$ cat config.mk
export PLATFORM = ihp-sg13g2
export DESIGN_NAME = pixel_addr_gen
export DESIGN_NICKNAME = d
export VERILOG_FILES = /design/src/rtl/pixel_addr_gen.sv
export SDC_FILE = /design/constraint.sdc
export NUM_CORES = 2
export LEC_CHECK = 0
export BUFFER_PORTS_ARGS = -buffer_cell sg13g2_buf_2
export CORE_MARGIN = 17
export CORE_UTILIZATION = 45
export CTS_BUF_LIST = sg13g2_buf_8
export DETAILED_ROUTE_END_ITERATION = 16
export GPL_TIMING_DRIVEN = 1
export HOLD_SLACK_MARGIN = 0.03
export SLEW_MARGIN = 20
export SYNTH_ARGS = -nofsm -noshare
export SYNTH_HDL_FRONTEND = slang
export SYNTH_SLANG_ARGS = --single-unit
$ cat constraint.sdc
create_clock -name clk -period 12.5 [get_ports clk]
set_input_delay 0.625 -clock clk [delete_from_list [all_inputs] [get_ports clk]]
set_output_delay 0.625 -clock clk [all_outputs]
set_load 0.02 [all_outputs]
$ cat src/rtl/pixel_addr_gen.sv
// Streams RAM word address + sub-word lane beats for a sprite pixel run or a text character run.
// Optional sprite bounds rejection is built when PIXEL_ADDR_GEN_BOUNDS_CHECK_EN is defined.
module pixel_addr_gen #(
    parameter int ADDR_W     = 26,
    parameter int WORD_BITS  = 16,
    parameter int PIXEL_BITS = 16,
    parameter int CHAR_BITS  = 8,
    parameter int DIM_W      = 16,
    parameter int LANE_W     = 2
) (
    input  logic              clk,
    input  logic              reset,
    input  logic              cmd_valid,
    output logic              cmd_ready,
    input  logic              cmd_is_sprite,
    input  logic [ADDR_W-1:0] cmd_base,
    input  logic [7:0]        cmd_frame,
    input  logic [DIM_W-1:0]  cmd_height,
    input  logic [DIM_W-1:0]  cmd_width,
    input  logic [DIM_W-1:0]  cmd_x,
    input  logic [DIM_W-1:0]  cmd_y,
    input  logic [DIM_W-1:0]  cmd_index,
    input  logic [DIM_W-1:0]  cmd_len,
    output logic              out_valid,
    input  logic              out_ready,
    output logic [ADDR_W-1:0] out_addr,
    output logic [LANE_W-1:0] out_lane,
    output logic              out_last,
    output logic              err
);
    localparam int PPW     = WORD_BITS / PIXEL_BITS;
    localparam int CPW     = WORD_BITS / CHAR_BITS;
    localparam int PPW_LOG = $clog2(PPW);
    localparam int CPW_LOG = $clog2(CPW);
    localparam int EXTRA   = (PPW_LOG > CPW_LOG) ? PPW_LOG : CPW_LOG;
    // Element index is wide enough that the shifted word offset covers all ADDR_W bits.
    localparam int E_W     = ADDR_W + EXTRA;

    typedef enum logic [1:0] {IDLE, MUL_A, MUL_B, STREAM} state_t;
    state_t state, state_next;

    // Handshakes: a transfer happens on a rising edge where valid && ready;
    // out_addr/out_lane/out_last stay stable while out_valid && !out_ready.
    logic              accept, reject, beat;
    logic              is_sprite_q;
    logic [ADDR_W-1:0] base_q;
    logic [7:0]        frame_q;
    logic [DIM_W-1:0]  height_q, width_q, x_q, y_q, rem_q;
    logic [23:0]       p_q;
    logic [E_W-1:0]    e_q;

    assign cmd_ready = (state == IDLE) && !reset;
    assign accept    = cmd_valid && cmd_ready;
    assign out_valid = (state == STREAM);
    assign beat      = out_valid && out_ready;
    assign out_last  = out_valid && (rem_q == DIM_W'(1));

`ifdef PIXEL_ADDR_GEN_BOUNDS_CHECK_EN
    logic [DIM_W:0] x_end;
    logic           err_q;
    assign x_end  = {1'b0, cmd_x} + {1'b0, cmd_len};
    assign reject = accept && cmd_is_sprite &&
                    ((cmd_y >= cmd_height) || (x_end > {1'b0, cmd_width}) ||
                     (cmd_width == '0) || (cmd_height == '0));
    assign err    = err_q;

    always_ff @(posedge clk) begin
        if (reset) err_q <= 1'b0;
        else       err_q <= reject;
    end
`else
    assign reject = 1'b0;
    assign err    = 1'b0;
`endif

    always_comb begin
        state_next = state;
        case (state)
            IDLE: begin
                if (accept && !reject && (cmd_len != '0))
                    state_next = cmd_is_sprite ? MUL_A : STREAM;
            end
            MUL_A:  state_next = MUL_B;
            MUL_B:  state_next = STREAM;
            STREAM: begin
                if (beat && (rem_q == DIM_W'(1))) state_next = IDLE;
            end
            default: state_next = IDLE;
        endcase
    end

    always_ff @(posedge clk) begin
        if (reset) begin
            state       <= IDLE;
            is_sprite_q <= 1'b0;
            base_q      <= '0;
            frame_q     <= '0;
            height_q    <= '0;
            width_q     <= '0;
            x_q         <= '0;
            y_q         <= '0;
            rem_q       <= '0;
            p_q         <= '0;
            e_q         <= '0;
        end else begin
            state <= state_next;
            if (accept) begin
                is_sprite_q <= cmd_is_sprite;
                base_q      <= cmd_base;
                frame_q     <= cmd_frame;
                height_q    <= cmd_height;
                width_q     <= cmd_width;
                x_q         <= cmd_x;
                y_q         <= cmd_y;
                rem_q       <= cmd_len;
                e_q         <= E_W'(cmd_index);
            end
            case (state)
                MUL_A: p_q <= 24'(frame_q) * 24'(height_q);
                // Row start plus x; high bits beyond the address range simply wrap away.
                MUL_B: e_q <= E_W'(p_q) * E_W'(width_q) + E_W'(y_q) * E_W'(width_q) + E_W'(x_q);
                STREAM: begin
                    if (beat) begin
                        e_q   <= e_q + E_W'(1);
                        rem_q <= rem_q - DIM_W'(1);
                    end
                end
                default: ;
            endcase
        end
    end

    assign out_addr = is_sprite_q ? base_q + ADDR_W'(e_q >> PPW_LOG)
                                  : base_q + ADDR_W'(e_q >> CPW_LOG);
    assign out_lane = is_sprite_q ? LANE_W'(e_q & E_W'(PPW - 1))
                                  : LANE_W'(e_q & E_W'(CPW - 1));
endmodule

=== Word-level counts from Yosys, hierarchy flattened ===
Index checks and enable logic that the tools add are counted.

* Word-level logic and storage cells: 48
* Output and inout bits: 32
* Input bits: 135
* Register bits: 168

* Add/subtract/negate cells: 6
* Reduce and logical (&&, ||, !) cells: 10
* Equality and inequality tests: 6
* Muxes and demuxes: 12
* Multiply operators: 3

{| class="wikitable"
|+ Operator list
! cell !! count
|-
| $mux 27 || 2
|-
| $pmux 27 s2 || 1
|-
| $add 26x26->26 || 2
|-
| $mux 16 || 3
|-
| $add 27x1->27 const B || 1
|-
| $add 27x16->27 || 1
|-
| $add 27x27->27 || 1
|-
| $mul 16x16->27 || 1
|-
| $mul 24x16->27 || 1
|-
| $mux 26 || 1
|-
| $mul 8x16->24 || 1
|-
| $eq 16x1->1 const B || 1
|-
| $reduce_bool 16->1 || 1
|-
| $sub 16x1->16 const B || 1
|-
| $pmux 2 s4 || 1
|-
| $logic_and 1x1->1 || 6
|-
| $mux 2 || 3
|-
| $eq 2x2->1 const B || 2
|-
| $ne 2x1->1 const B || 2
|-
| $eq 2x1->1 const B || 1
|-
| $logic_not 2->1 || 1
|-
| $reduce_and 2->1 || 1
|-
| $logic_not 1->1 || 1
|-
| $mux 1 || 1
|}

=== Logic depth before layout (Yosys ltp) ===
* Depth in word-level cells: 6
* Gate-level depth with buffers: 41

=== Worst setup path after synthesis ===
OpenSTA, ideal clock, no wires.

* Path type: flip-flop to output port
* From: register base_q[0]
* To: output port out_addr[25]
* Cell stages (with the launch flop): 37
* Setup slack: 8.020 ns
* Buffers on the path: 6
* Data required time: 11.875 ns
* Arrival: 3.855 ns
* Cells stage by stage: dfrbpq_1 buf_1 nand2_1 o21ai_1 a21o_1 buf_1 a21oi_1 nor3_1 o21ai_1 a221oi_1 nor3_1 o21ai_1 o21ai_1 buf_1 o21ai_1 nand4_1 buf_1 nor2_1 o21ai_1 a221oi_1 o21ai_1 and2_1 a21oi_1 a221oi_1 buf_1 nor2_1 o21ai_1 o21ai_1 a21o_1 buf_1 a21oi_1 nor2_1 o21ai_1 nand2_1 a21oi_1 o21ai_1 xnor2_1

* Cells in the longest elaborated chain, start to end: 2
* Elaborated cells between the ends (all ways): 3

{| class="wikitable"
|+ Ends and longest elaborated chain
! item !! RTL line !! RTL
|-
| start, declared || 46 || <nowiki>logic [ADDR_W-1:0] base_q;</nowiki>
|-
| start signal, assigned || 109 || <nowiki>base_q <= cmd_base;</nowiki>
|-
| $add 26x26->26, on equally long branches || 134, 133 ||
|-
| $mux 26 * || 133 || <nowiki>assign out_addr = is_sprite_q ? base_q + ADDR_W'(e_q >> PPW_LOG)</nowiki>
|-
| end, declared || 26 || <nowiki>output logic [ADDR_W-1:0] out_addr,</nowiki>
|}

Every way passes the cells marked *; elsewhere a longest branch is shown, timed or not.

=== Worst setup path after layout ===
* From: register width_q[4]
* To: register e_q[26]

* Cells in the longest elaborated chain, start to end: 4
* Elaborated cells between the ends (all ways): 5

{| class="wikitable"
|+ Ends and longest elaborated chain
! item !! RTL line !! RTL
|-
| start, declared || 48 || <nowiki>logic [DIM_W-1:0] height_q, width_q, x_q, y_q, rem_q;</nowiki>
|-
| start signal, assigned || 112 || <nowiki>width_q <= cmd_width;</nowiki>
|-
| $mul 24x16->27 / $mul 16x16->27 (equally long branches) || 121 || <nowiki>MUL_B: e_q <= E_W'(p_q) * E_W'(width_q) + E_W'(y_q) * E_W'(width_q) + E_W'(x_q);</nowiki>
|-
| $add 27x27->27 * || 121 ||
|-
| $add 27x16->27 * || 121 ||
|-
| $pmux 27 s2 * || 118 || <nowiki>case (state)</nowiki>
|-
| end signal, assigned || 116 || <nowiki>e_q <= E_W'(cmd_index);</nowiki>
|-
| end signal, assigned || 121 ||
|-
| end signal, assigned || 124 || <nowiki>e_q <= e_q + E_W'(1);</nowiki>
|-
| end, declared || 50 || <nowiki>logic [E_W-1:0] e_q;</nowiki>
|}

Marked as above.
A chain may end at the register's enable or synchronous reset.

==> key figures <==
Floorplanning
  • Die Wd: 421.4 microns
  • Tapcells: 0
  • Die ar.: 0.1776 sq mm
  • Site Rows: 101
  • Starting Density: 0.4573
  • Die Ht: 421.4 microns
  • IO Count: 167
  • Core area: 0.1477 sq mm

Synth
  • Post-Syn Instances: 6182
  • Area contributors post-synth: xnor2_1, nand2_1, dfrbpq_1
  • Netlist Area Pre-Place: 0.06754 sq mm
  • Most instantiated library cell after synthesis: nand2_1
  • Post-synth top cells: nand2_1, xnor2_1, o21ai_1
  • Yosys reg bits: 168
  • Post-synthesis sequential area ratio: 0.1219
  • Top cell type by total area after synthesis: xnor2_1
  • Post-synth top flop: dfrbpq_1
  • Syn avg cell area: 10.93 sq um
  • Post-synthesis cell type count: 39
  • Yosys warnings: 1
  • Synth top area share: 0.2138

Placed design
  • Cells after DPL: 6287
  • Pre-CTS WS: 6.836 ns
  • Port bufs: 164
  • Hpwl dp: 128800 microns
  • Routability cong.: 0.4843

Timing
  • Final hold violation count: 0
  • Final setup fails: 0
  • Fin Setup TNS: 0 ns
  • Worst Skew: 0.01483 ns
  • Fin crit period: 5.780 ns
  • Period Utilization, post-route: 0.4624
  • Relative slew slack: 0.7776
  • Worst Tran Pin Value: 0.5576 ns
  • Final Slew Violations: 0
  • RSZ-0062 raised after global routing: false
  • Max-fanout violation count: 1
  • Final setup margin: 6.720 ns
  • Achievable clock frequency: 173.0 MHz

Worst setup path
  • Worst reg2reg setup slack: 6.72 ns
  • Critical Path Fanout Max: 7
  • CP peak stage delay: 0.38 ns
  • Worst R2R Path Depth: 31
  • WP data required: 12.72 ns
  • Worst R2R Start: width_q[4]
  • Setup crit end kind: flop
  • CP Launch Type: flop
  • Slowest library cell on the worst path: nor3_1
  • Capturing point of the worst reg2reg path: e_q[26]
  • Crit Path Category: reg -> reg
  • CP arrival: 6.00 ns

Run
  • Max-cap violations: 0

Global route
  • Initial antenna violation count: 0
  • Largest net degree at the start of global routing: 17
  • Vias in the first global route: 36270
  • Final global-route overflow total: 0
  • GRT Overall Usage: 0.1089
  • First-pass GRT wire length: 236000 microns

Pwr
  • Internal: 1.448 mW
  • Switching power: 0.8537 mW
  • Leakage power: 5115 nW
  • Combinational share of power: 0.420
  • Sequential fraction of design power: 0.366
  • Switching Fraction: 0.3700
  • Power Dens Cells: 33.43 mW/mm^2
  • VDD IR max: 1.614 mV
  • Clock power frac: 0.214

Routing
  • DRT antenna net count: 0
  • WL/cell: 24.08 microns
  • Vias: 38070
  • Initial drt markers: 2222
  • Via/cell ratio: 6.000
  • First-pass iteration count of the detailed router: 5
  • DRC viols: 0
  • WL final: 152800 microns

Finish
  • Share of layout cells above drive strength 1: 0.03720
  • Cell Count, Final, Fillers Out: 6344
  • Number of diodes: 0
  • Fill cells: 9544
  • Area grow syn2layout: 2.184%
  • Post-layout nets: 6473

CTS
  • Clock buffer depth: 3
  • Worst-path clk slew: 0.03 ns
  • Cts hold-fix bufs: 0
  • Post-CTS Setup Bufs: 0
  • CTS tree: done
  • CTS sink count: 168
  • CTS Buf Count: 49
  • Post-CTS sizing: 0
  • Root Buffer: buf_8
  • Htree depth: 5
  • Clock Latency Late Sink: 0.35 ns

Status
  • Status: finished, violations left
  • Failing checks: fanout limit

Hold path
  • Hold endpoint: width_q[8]
  • Min-Delay Path Class: reg -> reg
  • Min-delay src: width_q[8]
  • Hold depth: 2
[cell families (layout without fill, tap and decap cells)]
| family | count (synthesis) | in the layout | synth area share |
|---|---|---|---|
| AO/OA/AOI/OAI | 1267 | 1267 | 0.1837 |
| XOR/XNOR | 1285 | 1285 | 0.2762 |
| flip-flops | 168 | 168 | 0.1219 |
| buffers and inverters | 745 | 739 | 0.08725 |
| AND/OR/NAND/NOR | 2670 | 2670 | 0.3187 |
| multiplexers | 45 | 45 | 0.01209 |
| other | 2 | 170 | 0.0002149 |
[worst max-delay path, delay by kind of cell, from the launching register on]
family	cells	cell delay (ns)
compound gates	16	2.28
simple gates	8	1.48
xor+xnor	6	1.34
flops	1	0.33
buf+inv	1	0.22
[power by group through the flow]
stage	logic, mW	clock network [mW]	registers, mW
4_1_cts	0.966	0.498	0.844
2_1_floorplan	0.786	0	0.805
3_5_place_dp	0.961	0	0.851
3_3_place_gp	0.948	0	0.850
6_report	0.968	0.495	0.844
5_1_grt	1.07	0.525	0.851
[stage by stage]
stage | utilization | area [sq um] | hold slack (ns) | total power, mW
floorplan | - | 68760 | 0.2798 | 1.590
finish | 0.4673 | 69020 | 0.2988 | 2.307
CTS | 0.4673 | 69020 | 0.3063 | 2.307
global route | 0.4673 | 69020 | 0.3216 | 2.446
detailed placement | 0.4592 | 67820 | 0.2969 | 1.812
global placement | 0.4592 | 67820 | 0.2827 | 1.798
[cells in the final DEF (no fill, tap or decap), drive strengths merged, types with 7 or more instances in the layout]
cell | netlist | routed
nor4 | 23 | 23
nand3b | 20 | 20
dfrbpq | 168 | 168
buf | 581 | 567
nand4 | 52 | 52
a221oi | 56 | 56
and4 | 7 | 7
or3 | 8 | 8
nor3 | 99 | 99
nand3 | 120 | 120
xor2 | 290 | 290
and2 | 230 | 230
or2 | 172 | 172
a21o | 109 | 109
tiehi | 1 | 168
mux2 | 45 | 45
a22oi | 83 | 83
and3 | 16 | 16
nand2 | 1244 | 1244
nor2 | 459 | 459
a21oi | 375 | 375
inv | 164 | 172
nand2b | 125 | 125
o21ai | 644 | 644
nor2b | 93 | 93
xnor2 | 995 | 995
[layout make-up]
class | instances | area, sq um | share of cell area
Multi-Input combinational cell | 5267 | 53410 | 0.7738
Sequential cell | 168 | 8230 | 0.1192
Timing Repair Buffer | 518 | 4057 | 0.05878
Tie cell | 170 | 1234 | 0.01788
Clock buffer | 49 | 1156 | 0.01675
Inverter | 164 | 892.7 | 0.01293
Clock inverter | 8 | 43.55 | 0.0006309
[sequential cells by signal, summed over array words and instances, names as in the netlist]
| signal | flops |
|---|---|
| rem_q | 16 |
| x_q | 16 |
| base_q | 26 |
| height_q | 16 |
| e_q | 27 |
| width_q | 16 |
| frame_q | 8 |
| is_sprite_q | 1 |
| p_q | 24 |
| y_q | 16 |
| state | 2 |
[per-layer routing]
metal | wire length (microns) | vias up | GRT usage
Metal5 | 129 | - | 0.00009531
Metal4 | 5895 | 12 | 0.0007953
Metal3 | 66430 | 887 | 0.1759
Metal2 | 80340 | 17020 | 0.2672
Metal1 | - | 20150 | -
[worst max-delay path by stage]
| stage | slack (ns) | endpoint | cells after the start | start |
|---|---|---|---|---|
| global placement | 6.90 | e_q[26] | 31 | width_q[4] |
| detailed placement | 6.84 | e_q[26] | 33 | width_q[3] |
| finish | 6.72 | e_q[26] | 31 | width_q[4] |
| floorplan | 8.02 | out_addr[25] | 36 | base_q[0] |
| global route | 6.15 | e_q[26] | 33 | width_q[3] |
| CTS | 6.77 | e_q[26] | 31 | width_q[4] |
Note: power is estimated with default switching activity, not from simulation.
